[config.mk]
export PLATFORM = ihp-sg13g2
export DESIGN_NAME = mvb_frame_deserializer
export DESIGN_NICKNAME = d
export VERILOG_FILES = /design/src/rtl/mvb_frame_deserializer.sv
export SDC_FILE = /design/constraint.sdc
export NUM_CORES = 1
export LEC_CHECK = 0
export ABC_CLOCK_PERIOD_IN_PS = 1900
export BUFFER_PORTS_ARGS = -buffer_cell sg13g2_buf_1
export CORE_ASPECT_RATIO = 2
export CORE_MARGIN = 17
export CORE_UTILIZATION = 50
export CTS_CLUSTER_DIAMETER = 30
export CTS_CLUSTER_SIZE = 6
export DETAILED_ROUTE_END_ITERATION = 10
export HOLD_SLACK_MARGIN = 0.03
export PLACE_DENSITY = 0.81
export SLEW_MARGIN = 20
export SYNTH_ARGS = -nofsm -noshare
export SYNTH_HDL_FRONTEND = slang
export SYNTH_SLANG_ARGS = --single-unit
[constraint.sdc]
create_clock -name clk_3M -period 1.9 [get_ports clk_3M]
set_input_delay 0.19 -clock clk_3M [delete_from_list [all_inputs] [get_ports clk_3M]]
set_output_delay 0.19 -clock clk_3M [all_outputs]
set_load 0.02 [all_outputs]
[src/rtl/mvb_frame_deserializer.sv]
`default_nettype none
// ============================================================================
// Module   : mvb_frame_deserializer
// Purpose  : MVB serial-to-word deserializer with per-block CRC7+parity check
//            stripping and frame-level ok/abort status, 3 MHz bit domain.
// Revision : 1.0  initial release
// ============================================================================
module mvb_frame_deserializer #(
    parameter int         WORD_W     = 16,
    parameter int         BLOCK_BITS = 64,
    parameter int         MAX_BLOCKS = 4,
    parameter logic [6:0] CRC_POLY   = 7'h65,
    parameter int         IDX_W      = 5
) (
    input  logic              clk_3M,
    input  logic              rst,
    input  logic              frame_start,
    input  logic              bit_valid,
    input  logic              data_in,
    input  logic              quality_error,
    input  logic [2:0]        frame_len_sel,
    output logic [WORD_W-1:0] word_data,
    output logic              word_valid,
    output logic [IDX_W-1:0]  word_index,
    output logic              block_done,
    output logic              crc_error,
    output logic              frame_done,
    output logic              frame_ok,
    output logic              frame_abort,
    output logic              busy
);

    localparam int                 c_LEN_W    = 10;
    localparam int                 c_WCNT_W   = $clog2(WORD_W + 1);
    localparam logic [c_LEN_W-1:0] c_BLK_BITS = c_LEN_W'(BLOCK_BITS);
    localparam logic [c_LEN_W-1:0] c_MAX_BITS = c_LEN_W'(MAX_BLOCKS * BLOCK_BITS);
    localparam logic [c_WCNT_W-1:0] c_WORD_W  = c_WCNT_W'(WORD_W);

    typedef enum logic [1:0] {
        S_IDLE  = 2'd0,
        S_DATA  = 2'd1,
        S_CHECK = 2'd2
    } state_t;

    state_t               r_state;
    state_t               w_state_next;
    logic [c_LEN_W-1:0]   r_data_left;
    logic [c_LEN_W-1:0]   r_blk_left;
    logic [c_WCNT_W-1:0]  r_wcnt;
    logic [IDX_W-1:0]     r_word_cnt;
    logic [6:0]           r_crc;
    logic                 r_par;
    logic [6:0]           r_chk;
    logic [2:0]           r_chk_cnt;
    logic                 r_frame_err;

    logic                 w_busy, w_go, w_sel_ok, w_qerr, w_start, w_abort;
    logic                 w_data_bit, w_chk_bit, w_blk_last, w_chk_last, w_more;
    logic [c_LEN_W-1:0]   w_sel_bits, w_first_blk, w_next_blk;
    logic [c_LEN_W-1:0]   w_data_left_cur, w_blk_left_cur;
    logic [6:0]           w_crc_base, w_crc_next;
    logic                 w_par_base, w_fb, w_mismatch;
    logic [7:0]           w_calc_chk, w_rx_chk;
    logic [c_WCNT_W-1:0]  w_wcnt_next;
    logic                 w_word_done;
    logic [IDX_W-1:0]     w_widx_base;
    logic [WORD_W-1:0]    w_word_next;

    always_comb begin
        w_busy          = (r_state != S_IDLE);
        w_go            = frame_start & bit_valid;
        w_sel_bits      = c_LEN_W'(16) << frame_len_sel;
        w_sel_ok        = (frame_len_sel <= 3'd4) && (w_sel_bits <= c_MAX_BITS);
        w_qerr          = bit_valid & quality_error & w_busy;
        w_start         = w_go & w_sel_ok & ~w_qerr;
        w_abort         = w_qerr | (w_go & (w_busy | ~w_sel_ok));
        w_data_bit      = w_start | ((r_state == S_DATA) & bit_valid & ~w_go & ~w_qerr);
        w_chk_bit       = (r_state == S_CHECK) & bit_valid & ~w_go & ~w_qerr;
        w_first_blk     = (w_sel_bits > c_BLK_BITS) ? c_BLK_BITS : w_sel_bits;
        w_next_blk      = (r_data_left > c_BLK_BITS) ? c_BLK_BITS : r_data_left;
        w_data_left_cur = w_start ? w_sel_bits : r_data_left;
        w_blk_left_cur  = w_start ? w_first_blk : r_blk_left;
        w_blk_last      = (w_blk_left_cur == c_LEN_W'(1));
        w_chk_last      = w_chk_bit & (r_chk_cnt == 3'd7);
        w_more          = (r_data_left != '0);

        // MSB-first LFSR; a new frame restarts the check from zero on bit 0
        w_crc_base      = w_start ? 7'd0 : r_crc;
        w_par_base      = w_start ? 1'b0 : r_par;
        w_fb            = data_in ^ w_crc_base[6];
        w_crc_next      = {w_crc_base[5:0], 1'b0} ^ (w_fb ? CRC_POLY : 7'd0);
        w_calc_chk      = {r_crc, (^r_crc) ^ r_par};
        w_rx_chk        = {r_chk, data_in};
        w_mismatch      = (w_calc_chk != w_rx_chk);

        w_wcnt_next     = (w_start ? '0 : r_wcnt) + c_WCNT_W'(1);
        w_word_done     = w_data_bit & (w_wcnt_next == c_WORD_W);
        w_widx_base     = w_start ? '0 : r_word_cnt;
    end

    generate
        if (WORD_W == 1) begin : g_word_bitwise
            assign w_word_next = data_in;
        end else begin : g_word_shift
            logic [WORD_W-2:0] r_part;
            always_ff @(posedge clk_3M or negedge rst) begin
                if (!rst)
                    r_part <= '0;
                else if (w_data_bit)
                    r_part <= w_word_next[WORD_W-2:0];
            end
            assign w_word_next = {r_part, data_in};
        end
    endgenerate

    always_comb begin
        w_state_next = r_state;
        if (w_data_bit)
            w_state_next = w_blk_last ? S_CHECK : S_DATA;
        else if (w_abort)
            w_state_next = S_IDLE;
        else if (w_chk_last)
            w_state_next = w_more ? S_DATA : S_IDLE;
    end

    always_ff @(posedge clk_3M or negedge rst) begin
        if (!rst)
            r_state <= S_IDLE;
        else
            r_state <= w_state_next;
    end

    always_ff @(posedge clk_3M or negedge rst) begin
        if (!rst) begin
            r_data_left <= '0;
            r_blk_left  <= '0;
            r_wcnt      <= '0;
            r_word_cnt  <= '0;
            r_crc       <= '0;
            r_par       <= 1'b0;
            r_chk       <= '0;
            r_chk_cnt   <= '0;
            r_frame_err <= 1'b0;
            word_data   <= '0;
            word_valid  <= 1'b0;
            word_index  <= '0;
            block_done  <= 1'b0;
            crc_error   <= 1'b0;
            frame_done  <= 1'b0;
            frame_ok    <= 1'b0;
            frame_abort <= 1'b0;
        end else begin
            word_valid  <= 1'b0;
            block_done  <= 1'b0;
            crc_error   <= 1'b0;
            frame_done  <= 1'b0;
            frame_ok    <= 1'b0;
            frame_abort <= w_abort;

            if (w_start) begin
                r_frame_err <= 1'b0;
                r_chk_cnt   <= '0;
                word_index  <= '0;
            end

            if (w_data_bit) begin
                r_data_left <= w_data_left_cur - c_LEN_W'(1);
                r_blk_left  <= w_blk_left_cur - c_LEN_W'(1);
                r_crc       <= w_crc_next;
                r_par       <= w_par_base ^ data_in;
                if (w_word_done) begin
                    r_wcnt     <= '0;
                    word_data  <= w_word_next;
                    word_valid <= 1'b1;
                    word_index <= w_widx_base;
                    r_word_cnt <= w_widx_base + IDX_W'(1);
                end else begin
                    r_wcnt     <= w_wcnt_next;
                    r_word_cnt <= w_widx_base;
                end
            end

            if (w_chk_bit) begin
                r_chk     <= w_rx_chk[6:0];
                r_chk_cnt <= r_chk_cnt + 3'd1;
            end

            // Verdict for the block; the next block restarts the check from zero
            if (w_chk_last) begin
                block_done  <= 1'b1;
                crc_error   <= w_mismatch;
                r_frame_err <= r_frame_err | w_mismatch;
                r_crc       <= '0;
                r_par       <= 1'b0;
                r_blk_left  <= w_next_blk;
                if (!w_more) begin
                    frame_done <= 1'b1;
                    frame_ok   <= ~(r_frame_err | w_mismatch);
                end
            end
        end
    end

    assign busy = w_busy;

endmodule
`default_nettype wire

==> results of run 1 <==
[power by group through the flow]
stage / registers (mW) / clock network [mW] / logic [mW]
finish: 3.52 / 1.83 / 0.996
global route: 3.56 / 1.93 / 1.10
CTS: 3.52 / 1.85 / 0.991
detailed placement: 3.54 / 0 / 0.982
global placement: 3.52 / 0 / 0.952
floorplan: 3.41 / 0 / 0.808
[worst reg2reg max path, delay by kind of cell (launching register included)]
| family | cells | stage delay [ns] |
|---|---|---|
| AO/OA/AOI/OAI | 2 | 0.38 |
| flip-flops | 1 | 0.24 |
| AND/OR/NAND/NOR | 4 | 0.88 |
[cell type report]
cell class	count	area, µm²	area share
repair buffers	79	608	0.0652
multi-input cells	303	3280	0.352
flip-flops and latches	93	4560	0.489
clock buffers	17	749	0.0804
inverters	21	116	0.0125
clock inverters	3	16.3	0.00175
[layer usage]
metal / global-route usage / part of all wire / vias to the layer above
Metal1: - / - / 1754
Metal2: 0.233 / 0.57 / 1591
Metal3: 0.0936 / 0.35 / 161
Metal4: 0.00630 / 0.077 / 2
Metal5: 0 / 0.00077 / -
[placed cells by master, fill, tap and decap left out, drive strengths merged]
master  netlist  final
a21oi        23     23
and4          1      1
nand3b        3      3
and3          3      3
nor3         12     12
nor2b         5      5
xnor2        21     21
nand2        42     42
nand3        20     20
nor2         22     22
or4           1      1
a221oi        2      2
inv          21     24
a21o          9      9
dfrbpq       93     93
and2          6      6
buf          28     96
nand4         4      4
a22oi        11     11
nor4          7      7
nand2b        6      6
mux2         36     36
xor2          8      8
or2           5      5
or3           5      5
o21ai        51     51
[worst min path at each step]
stage | slack, ns | to | cells after the start
6_report | 0.12 | frame_abort | 3
5_1_grt | 0.12 | frame_abort | 3
4_1_cts | 0.10 | frame_abort | 3
3_5_place_dp | 0.26 | frame_ok | 1
3_3_place_gp | 0.25 | frame_ok | 1
2_1_floorplan | 0.24 | frame_ok | 1
[cells by family (layout without fill, tap and decap cells)]
group,count (synthesis),count (layout)
simple gates,142,142
compound gates,96,96
flops,93,93
buf+inv,49,120
mux,36,36
xor+xnor,29,29
[flip-flops by register name, indices dropped and copies added, names as in the netlist, 2 cells and up]
| name | flops |
|---|---|
| word_index | 5 |
| g_word_shift.r_part | 15 |
| r_word_cnt | 5 |
| word_data | 16 |
| r_chk | 7 |
| r_wcnt | 5 |
| r_chk_cnt | 3 |
| r_state | 2 |
| r_data_left | 10 |
| r_crc | 7 |
| r_blk_left | 10 |
==> impl_summary.txt, run 1 <==
----------------------------------------------------
[Setup path]
  Type of the worst setup path ... register to register
  Sequence of cells on the critical path ... nand2b_1 > or2_1 > a21oi_1 > nand4_1 > or3_1 > a21oi_1
  CP arrival ... 1.79 ns
  Startpoint class of the critical path ... register
  Logic depth of the worst setup path including buffers ... 6
  CP max stage delay ... 0.32 ns
  Worst flop-to-flop path endpoint ... r_data_left[9]
  Most common cell on crit path ... sg13g2_a21oi_1
  Reg2reg start ... r_state[0]
  Crit end category ... register
  Startpoint of the worst setup timing path ... r_state[0]
  Critical path buffers and inverters ... 0
  Worst-case register-to-register setup slack ... 0.27 ns
  Dominant delay contributor by cell family on the critical path ... simple AND/OR/NAND/NOR gates
  Required @ worst endpoint ... 2.06 ns
  Critical path fanouts, max ... 8
  Reg2reg path depth ... 6
  Cell type of the slowest stage on the worst timing path ... sg13g2_nand4_1
  Critical Path End ... r_data_left[9]

[Die]
  Core ar. ... 15900 µm²
  Effective utilization at floorplan ... 0.513
  Tapcell count ... 0
  Floorplan die height ... 215 µm
  Total Die Area ... 26700 µm²
  Std-Cell Rows ... 47
  I/O pin total ... 37
  Die width ... 124 µm

[Timing]
  Max-fanout violation count ... 1
  Max Slew Vio Count ... 0
  Worst max-slew margin expressed relative to the limit ... 0.865
  Min Clock Period, post-route ... 1.63 ns
  Slack of the critical path ... 0.272 ns
  Highest achievable clock rate ... 614 MHz
  Setup Viol. Count Final ... 0
  Worst-margin pin slew ... 0.338 ns
  Final worst hold slack ... 0.125 ns
  Final clock skew ... 0.00485 ns
  Fin Setup TNS ... 0 ns
  Final count of hold timing violations ... 0
  Setup repair after global routing missed its margin ... no
  Ratio of final minimum period to clock period ... 0.857

[Synthesis]
  Nets in the synthesized netlist ... 454
  Compound-gate portion of the synthesized area ... 0.114
  Dominant combinational cell family by area after synthesis ... simple AND/OR/NAND/NOR gates
  Count of mapped cells out of synthesis ... 445
  Mux contribution to synthesized area ... 0.0799
  Top-area cell type share of the netlist area ... 0.557
  Post-synth top cells ... sg13g2_dfrbpq_1 (93), sg13g2_o21ai_1 (51), sg13g2_nand2_1 (42), sg13g2_mux2_1 (36), sg13g2_a21oi_1 (23)
  Cell accounting for the most synthesized area ... sg13g2_dfrbpq_1
  Main area contributors after synthesis ... sg13g2_dfrbpq_1 (56%), sg13g2_mux2_1 (8.0%), sg13g2_o21ai_1 (5.7%), sg13g2_nand2_1 (3.7%), sg13g2_xnor2_1 (3.7%)
  Ys Warns ... 1
  Simple-gate share of the synthesized area ... 0.155
  Number of distinct library cell variants in the gate-level netlist after synthesis ... 31
  Part of the Yosys area used for sequential elements ... 0.557
  Most numerous cell in the Yosys netlist ... sg13g2_dfrbpq_1
  Xor and xnor fraction of the mapped netlist area ... 0.0515
  Mapped Area ... 8180 µm²
  Most used DFF post-synth ... sg13g2_dfrbpq_1
  Avg Cell Area, Syn ... 18.4 µm²
  Number of synthesized register bits ... 93

[Global routing]
  Total track usage ... 0.0781
  Global-route wire length before repair ... 22800 µm
  Global-route congestion overflow total ... 0
  Number of antenna violations at the first check in global routing ... 0
  Maximum number of pins on one net before global-route repair ... 17
  Number of global-route vias before repair ... 3398

[Drt]
  Routed Metal2 length ... 8100 µm
  Total via count after detailed routing ... 3508
  Wire length on Metal4 ... 1090 µm
  Total length of routed Metal3 wires ... 5040 µm
  Residual DRC count ... 0
  Antenna viol nets, final ... 0
  Detailed Routing Iterations Pass 1 ... 5
  Average via count per standard cell ... 6.80
  WL final ... 14200 µm
  Routed length per instance ... 27.6 µm
  Violation count after the first detailed-route iteration ... 259

[Placed design]
  Area after detailed placement ... 8560 µm²
  Routability cong. ... 0.484
  # port buffers ... 36
  Placed Cells ... 496
  Half-perimeter wire length after placement ... 11100 µm
  Setup slack after placement ... 0.194 ns

[Clocking]
  Clk root buf ... sg13g2_buf_8
  Quantity of hold-fixing buffers added after cts ... 0
  Number of buffers added for setup after CTS ... 0
  Clock Pin Slew Worst Setup and Hold Paths ... 0.03 ns
  Total clock buffers created by CTS ... 17
  CTS-repair resized insts ... 0
  Clock Sinks ... 93
  Maximum count of clock buffers along a single path ... 2
  Later-pin clock latency in the skew report ... 0.30 ns
  Deepest level of the CTS H-tree ... 4
  TritonCTS clock tree ... built

[Layout]
  Post-route cell area ... 9320 µm²
  Proportion of layout cells with a drive suffix above 1 ... 0.0562
  Antenna cells ... 0
  Final standard cell count with taps included and fillers excluded ... 516
  Synthesis-to-layout area growth ... 14.0%
  FILL cells ... 819
  Fin util ... 0.585
  Net count, final ... 524

[Power and ir drop]
  Sequential share of power ... 0.555
  Net switching power of the design ... 1.37 mW
  Proportion of total power due to net switching ... 0.216
  Largest voltage drop on the vdd net ... 0.00529 V
  Internal power component ... 4.97 mW
  Leak ... 475 nW
  Proportion of power drawn by combinational gates ... 0.157
  Post-route total power ... 6.34 mW
  Clock network fraction of total power ... 0.288
  Power per unit of standard cell area ... 680 nW/µm²

[Min path]
  Worst hold path class ... primary input to register
  Worst hold start ... frame_start

[Run status]
  Run status ... complete, but fails checks
  Violations in the final reports ... fanout limit

[Job]
  Number of max-cap violations ... 0

----------------------------------------------------
(Power assumes the default switching activity.)
==> inputs of run 2 (changes only) <==
--- a/config.mk
+++ b/config.mk
@@ -14,8 +14,10 @@
 export CTS_CLUSTER_SIZE = 6
 export DETAILED_ROUTE_END_ITERATION = 10
 export HOLD_SLACK_MARGIN = 0.03
+export MAX_ROUTING_LAYER = Metal4
 export PLACE_DENSITY = 0.81
 export SLEW_MARGIN = 20
 export SYNTH_ARGS = -nofsm -noshare
 export SYNTH_HDL_FRONTEND = slang
 export SYNTH_SLANG_ARGS = --single-unit
+export TNS_END_PERCENT = 50
==> impl_summary.txt, run 2 (same netlist as run 1, synthesis figures left out) <==
----------------------------------------------------
[Layout]
  Total area of sequential cells ... 4560 µm²
  Commonest cells after routing, fill and taps aside ... sg13g2_dfrbpq_1 (93), sg13g2_buf_1 (71), sg13g2_o21ai_1 (51)
  Net count, final ... 524
  Synthesis-to-layout area growth ... 14.0%
  Largest registers ... word_data x16, g_word_shift.r_part x15
  Max FFs per register ... 16
  FILL cells ... 819
  Largest Register ... word_data
  Proportion of layout cells with a drive suffix above 1 ... 0.0562
  Area of the multi-input gates ... 3280 µm²
  Antenna cells ... 0
  Final standard cell count with taps included and fillers excluded ... 516
  Most common cell after layout, fill and taps aside ... sg13g2_dfrbpq_1
  Post-route cell area ... 9320 µm²

[Timing]
  Worst-margin pin slew ... 0.352 ns
  Setup repair after global routing missed its margin ... no
  Min Clock Period, post-route ... 1.62 ns
  Slack of the critical path ... 0.281 ns
  Setup Viol. Count Final ... 0
  Max-fanout violation count ... 1
  Fin Setup TNS ... 0 ns
  Highest achievable clock rate ... 618 MHz
  Ratio of final minimum period to clock period ... 0.852
  Final count of hold timing violations ... 0
  Worst max-slew margin expressed relative to the limit ... 0.860
  Max Slew Vio Count ... 0
  Final clock skew ... 0.00659 ns

[Power and ir drop]
  Post-route total power ... 6.34 mW
  Sequential share of power ... 0.555
  Internal power component ... 4.97 mW
  Leak ... 475 nW
  Net switching power of the design ... 1.38 mW
  Proportion of total power due to net switching ... 0.217
  Proportion of power drawn by combinational gates ... 0.157
  Power per unit of standard cell area ... 680 nW/µm²
  Largest voltage drop on the vdd net ... 0.00529 V
  Clock network fraction of total power ... 0.288

[Die]
  Die width ... 124 µm
  Core ar. ... 15900 µm²
  Std-Cell Rows ... 47
  Total Die Area ... 26700 µm²
  I/O pin total ... 37
  Floorplan die height ... 215 µm
  Effective utilization at floorplan ... 0.513
  Tapcell count ... 0

[Clocking]
  Quantity of hold-fixing buffers added after cts ... 0
  TritonCTS clock tree ... built
  Clock Sinks ... 93
  Maximum count of clock buffers along a single path ... 2
  Number of buffers added for setup after CTS ... 0
  Deepest level of the CTS H-tree ... 4
  Later-pin clock latency in the skew report ... 0.29 ns
  Clk root buf ... sg13g2_buf_8
  Total clock buffers created by CTS ... 17
  CTS-repair resized insts ... 0
  Clock Pin Slew Worst Setup and Hold Paths ... 0.03 ns

[Drt]
  Total via count after detailed routing ... 3568
  Residual DRC count ... 0
  Average via count per standard cell ... 6.91
  Antenna viol nets, final ... 0
  WL final ... 14300 µm
  Routed length per instance ... 27.7 µm
  Detailed Routing Iterations Pass 1 ... 5
  Violation count after the first detailed-route iteration ... 288

[Setup path]
  Required @ worst endpoint ... 2.06 ns
  Critical path fanouts, max ... 8
  Startpoint class of the critical path ... register
  Worst-case register-to-register setup slack ... 0.28 ns
  Type of the worst setup path ... register to register
  CP arrival ... 1.78 ns
  Crit end category ... register

[Placed design]
  # port buffers ... 36
  Area after detailed placement ... 8560 µm²
  Routability cong. ... 0.597
  Placed Cells ... 496
  Setup slack after placement ... 0.194 ns
  Half-perimeter wire length after placement ... 11100 µm

[Global routing]
  Total track usage ... 0.109
  Global-route congestion overflow total ... 0
  Global-route wire length before repair ... 22900 µm
  Number of global-route vias before repair ... 3411
  Number of antenna violations at the first check in global routing ... 0
  Maximum number of pins on one net before global-route repair ... 17

[Run status]
  Violations in the final reports ... fanout limit
  Run status ... complete, but fails checks

[Job]
  Number of max-cap violations ... 0

[Min path]
  Worst hold path class ... primary input to register

----------------------------------------------------
[run 2: cell counts in the layout (fill, tap and decap cells not counted)]
No cell type changed its count.
[run 2: layer usage]
metal,vias up,track usage,routed length [µm]
Metal5,-,-,0
Metal4,0,0.00630,1050
Metal3,187,0.0946,5080
Metal2,1624,0.232,8170
Metal1,1757,-,-
[run 2: per-stage QoR]
stage                util  hold WS, ns
global placement    0.537        0.253
CTS                 0.585        0.102
floorplan               -        0.238
finish              0.585        0.127
detailed placement  0.537        0.260
global route        0.585        0.119
[run 2: cell type report]
| type | instances | share of cell area |
|---|---|---|
| Sequential cell | 93 | 0.489 |
| Multi-Input combinational cell | 303 | 0.352 |
| Clock buffer | 17 | 0.0804 |
| Timing Repair Buffer | 79 | 0.0652 |
| Inverter | 21 | 0.0125 |
| Clock inverter | 3 | 0.00175 |
[run 2: path summary, 6_finish.rpt]
check	from	to	cells after the start
setup / recovery	r_state[0]	r_data_left[9]	6
hold / removal	frame_start	frame_abort	3
setup reg to reg	r_state[0]	r_data_left[9]	6
hold reg to reg	r_frame_err	frame_ok	1
max in group asynchronous	rst	r_blk_left[6]	3
min in group asynchronous	rst	r_chk[3]	2
[run 2: power by group through the flow]
stage | Sequential (mW) | Clock [mW] | Combinational (mW)
after floorplan | 3.41 | 0 | 0.808
after global placement | 3.52 | 0 | 0.952
after detailed placement | 3.54 | 0 | 0.982
after CTS | 3.52 | 1.85 | 0.991
after global routing | 3.57 | 1.93 | 1.10
final | 3.52 | 1.83 | 0.998
[run 2: critical path, cell delays in order (launching register included)]
cell             delay [ns]
sg13g2_dfrbpq_1        0.24
sg13g2_nand2b_1        0.13
sg13g2_or2_1           0.23
sg13g2_a21oi_1         0.29
sg13g2_nand4_1         0.31
sg13g2_or3_1           0.20
sg13g2_a21oi_1         0.08
==> inputs of run 3 (changes only) <==
--- a/config.mk
+++ b/config.mk
@@ -7,8 +7,7 @@
 export LEC_CHECK = 0
 export ABC_CLOCK_PERIOD_IN_PS = 1900
 export BUFFER_PORTS_ARGS = -buffer_cell sg13g2_buf_1
-export CORE_ASPECT_RATIO = 2
-export CORE_MARGIN = 17
+export CORE_ASPECT_RATIO = 0.6
 export CORE_UTILIZATION = 50
 export CTS_CLUSTER_DIAMETER = 30
 export CTS_CLUSTER_SIZE = 6
==> impl_summary.txt, run 3 (same netlist as run 1, synthesis figures left out) <==
----------------------------------------------------
[Placed design]
  Area after detailed placement ... 8510 µm²
  Routability cong. ... 0.571
  # port buffers ... 36
  Half-perimeter wire length after placement ... 11200 µm

[Drt]
  Antenna viol nets, final ... 0
  Total via count after detailed routing ... 3451
  Residual DRC count ... 0
  WL final ... 14800 µm
  Routed length per instance ... 28.9 µm
  Average via count per standard cell ... 6.71
  Violation count after the first detailed-route iteration ... 243
  Detailed Routing Iterations Pass 1 ... 4

[Setup path]
  Cell type of the slowest stage on the worst timing path ... sg13g2_o21ai_1
  Required @ worst endpoint ... 2.06 ns
  Type of the worst setup path ... register to register
  Critical path buffers and inverters ... 0
  Dominant delay contributor by cell family on the critical path ... simple AND/OR/NAND/NOR gates
  Startpoint class of the critical path ... register
  CP arrival ... 1.83 ns
  CP max stage delay ... 0.29 ns
  Crit end category ... register
  Critical path fanouts, max ... 7
  Sequence of cells on the critical path ... o21ai_1 > and3_1 > mux2_1 > nand4_1 > or3_1 > a21oi_1

[Timing]
  Final worst hold slack ... 0.125 ns
  Worst-margin pin slew ... 0.423 ns
  Fin Setup TNS ... 0 ns
  Ratio of final minimum period to clock period ... 0.877
  Min Clock Period, post-route ... 1.67 ns
  Final count of hold timing violations ... 0
  Final clock skew ... 0.0121 ns
  Max-fanout violation count ... 1
  Worst max-slew margin expressed relative to the limit ... 0.831
  Setup repair after global routing missed its margin ... no
  Max Slew Vio Count ... 0
  Highest achievable clock rate ... 600 MHz
  Setup Viol. Count Final ... 0

[Power and ir drop]
  Post-route total power ... 6.36 mW
  Power per unit of standard cell area ... 685 nW/µm²
  Leak ... 459 nW
  Largest voltage drop on the vdd net ... 0.00541 V

[Die]
  Std-Cell Rows ... 25
  I/O pin total ... 37
  Core ar. ... 15600 µm²
  Effective utilization at floorplan ... 0.526
  Die width ... 200 µm
  Total Die Area ... 26800 µm²
  Tapcell count ... 0
  Floorplan die height ... 134 µm

[Layout]
  Antenna cells ... 0
  Largest registers ... word_data x16, g_word_shift.r_part x15
  Net count, final ... 522
  Proportion of layout cells with a drive suffix above 1 ... 0.0447
  Largest Register ... word_data
  Most common cell after layout, fill and taps aside ... sg13g2_dfrbpq_1
  Max FFs per register ... 16
  Commonest cells after routing, fill and taps aside ... sg13g2_dfrbpq_1 (93), sg13g2_buf_1 (75), sg13g2_o21ai_1 (51)
  Synthesis-to-layout area growth ... 13.5%
  Post-route cell area ... 9280 µm²

[Global routing]
  Global-route wire length before repair ... 23700 µm
  Global-route congestion overflow total ... 0
  Number of global-route vias before repair ... 3546
  Number of antenna violations at the first check in global routing ... 0
  Maximum number of pins on one net before global-route repair ... 17
  Total track usage ... 0.107

[Run status]
  Violations in the final reports ... fanout limit
  Run status ... complete, but fails checks

[Clocking]
  Maximum count of clock buffers along a single path ... 2
  Clk root buf ... sg13g2_buf_8
  Number of buffers added for setup after CTS ... 0
  Deepest level of the CTS H-tree ... 4
  Quantity of hold-fixing buffers added after cts ... 0
  Clock Sinks ... 93
  Total clock buffers created by CTS ... 17
  CTS-repair resized insts ... 0
  Later-pin clock latency in the skew report ... 0.30 ns
  TritonCTS clock tree ... built
  Clock Pin Slew Worst Setup and Hold Paths ... 0.03 ns

[Job]
  Number of max-cap violations ... 0

[Min path]
  Worst hold path class ... primary input to register

----------------------------------------------------
-- run 3: cell type report --
class                           count  area [µm²]
Fill cell                         753        6280
Clock buffer                       17         749
Sequential cell                    93        4560
Clock inverter                      3        16.3
Timing Repair Buffer               77         562
Multi-Input combinational cell    303        3280
Inverter                           21         116
-- run 3: path summary, 6_finish.rpt --
kind / startpoint / endpoint / slack [ns] / depth (start not counted)
setup / recovery: r_state[0] / r_data_left[9] / 0.23 / 6
hold / removal: frame_start / frame_abort / 0.12 / 3
setup reg to reg: r_state[0] / r_data_left[9] / 0.23 / 6
hold reg to reg: r_word_cnt[4] / r_word_cnt[4] / 0.29 / 2
max in group asynchronous: rst / r_chk[1] / 1.04 / 4
min in group asynchronous: rst / g_word_shift.r_part[13] / 0.21 / 1
-- run 3: report_power, final --
group          total (mW)  internal [mW]  switching [mW]
clock                1.84           1.26           0.580
combinational       0.990          0.471           0.519
sequential           3.52           3.22           0.303
-- run 3: through the flow --
step	instances	utilization	setup slack, ns
after floorplan	445	-	0.484
after global placement	494	0.547	0.324
after detailed placement	494	0.547	0.264
after CTS	514	0.596	0.254
after global routing	514	0.596	0.0911
final	514	0.596	0.234
-- run 3: routing by layer --
| metal | wire length (µm) | vias to the layer above | GRT usage |
|---|---|---|---|
| Metal5 | 0 | - | - |
| Metal4 | 536 | 0 | 0.00100 |
| Metal3 | 6970 | 93 | 0.131 |
| Metal2 | 7330 | 1611 | 0.182 |
| Metal1 | - | 1747 | - |
-- run 3: tightest hold or removal path, delay by kind of cell --
| family | cells | cell delay (ns) |
|---|---|---|
| buffers and inverters | 1 | 0.10 |
| AND/OR/NAND/NOR | 1 | 0.05 |
| AO/OA/AOI/OAI | 1 | 0.05 |
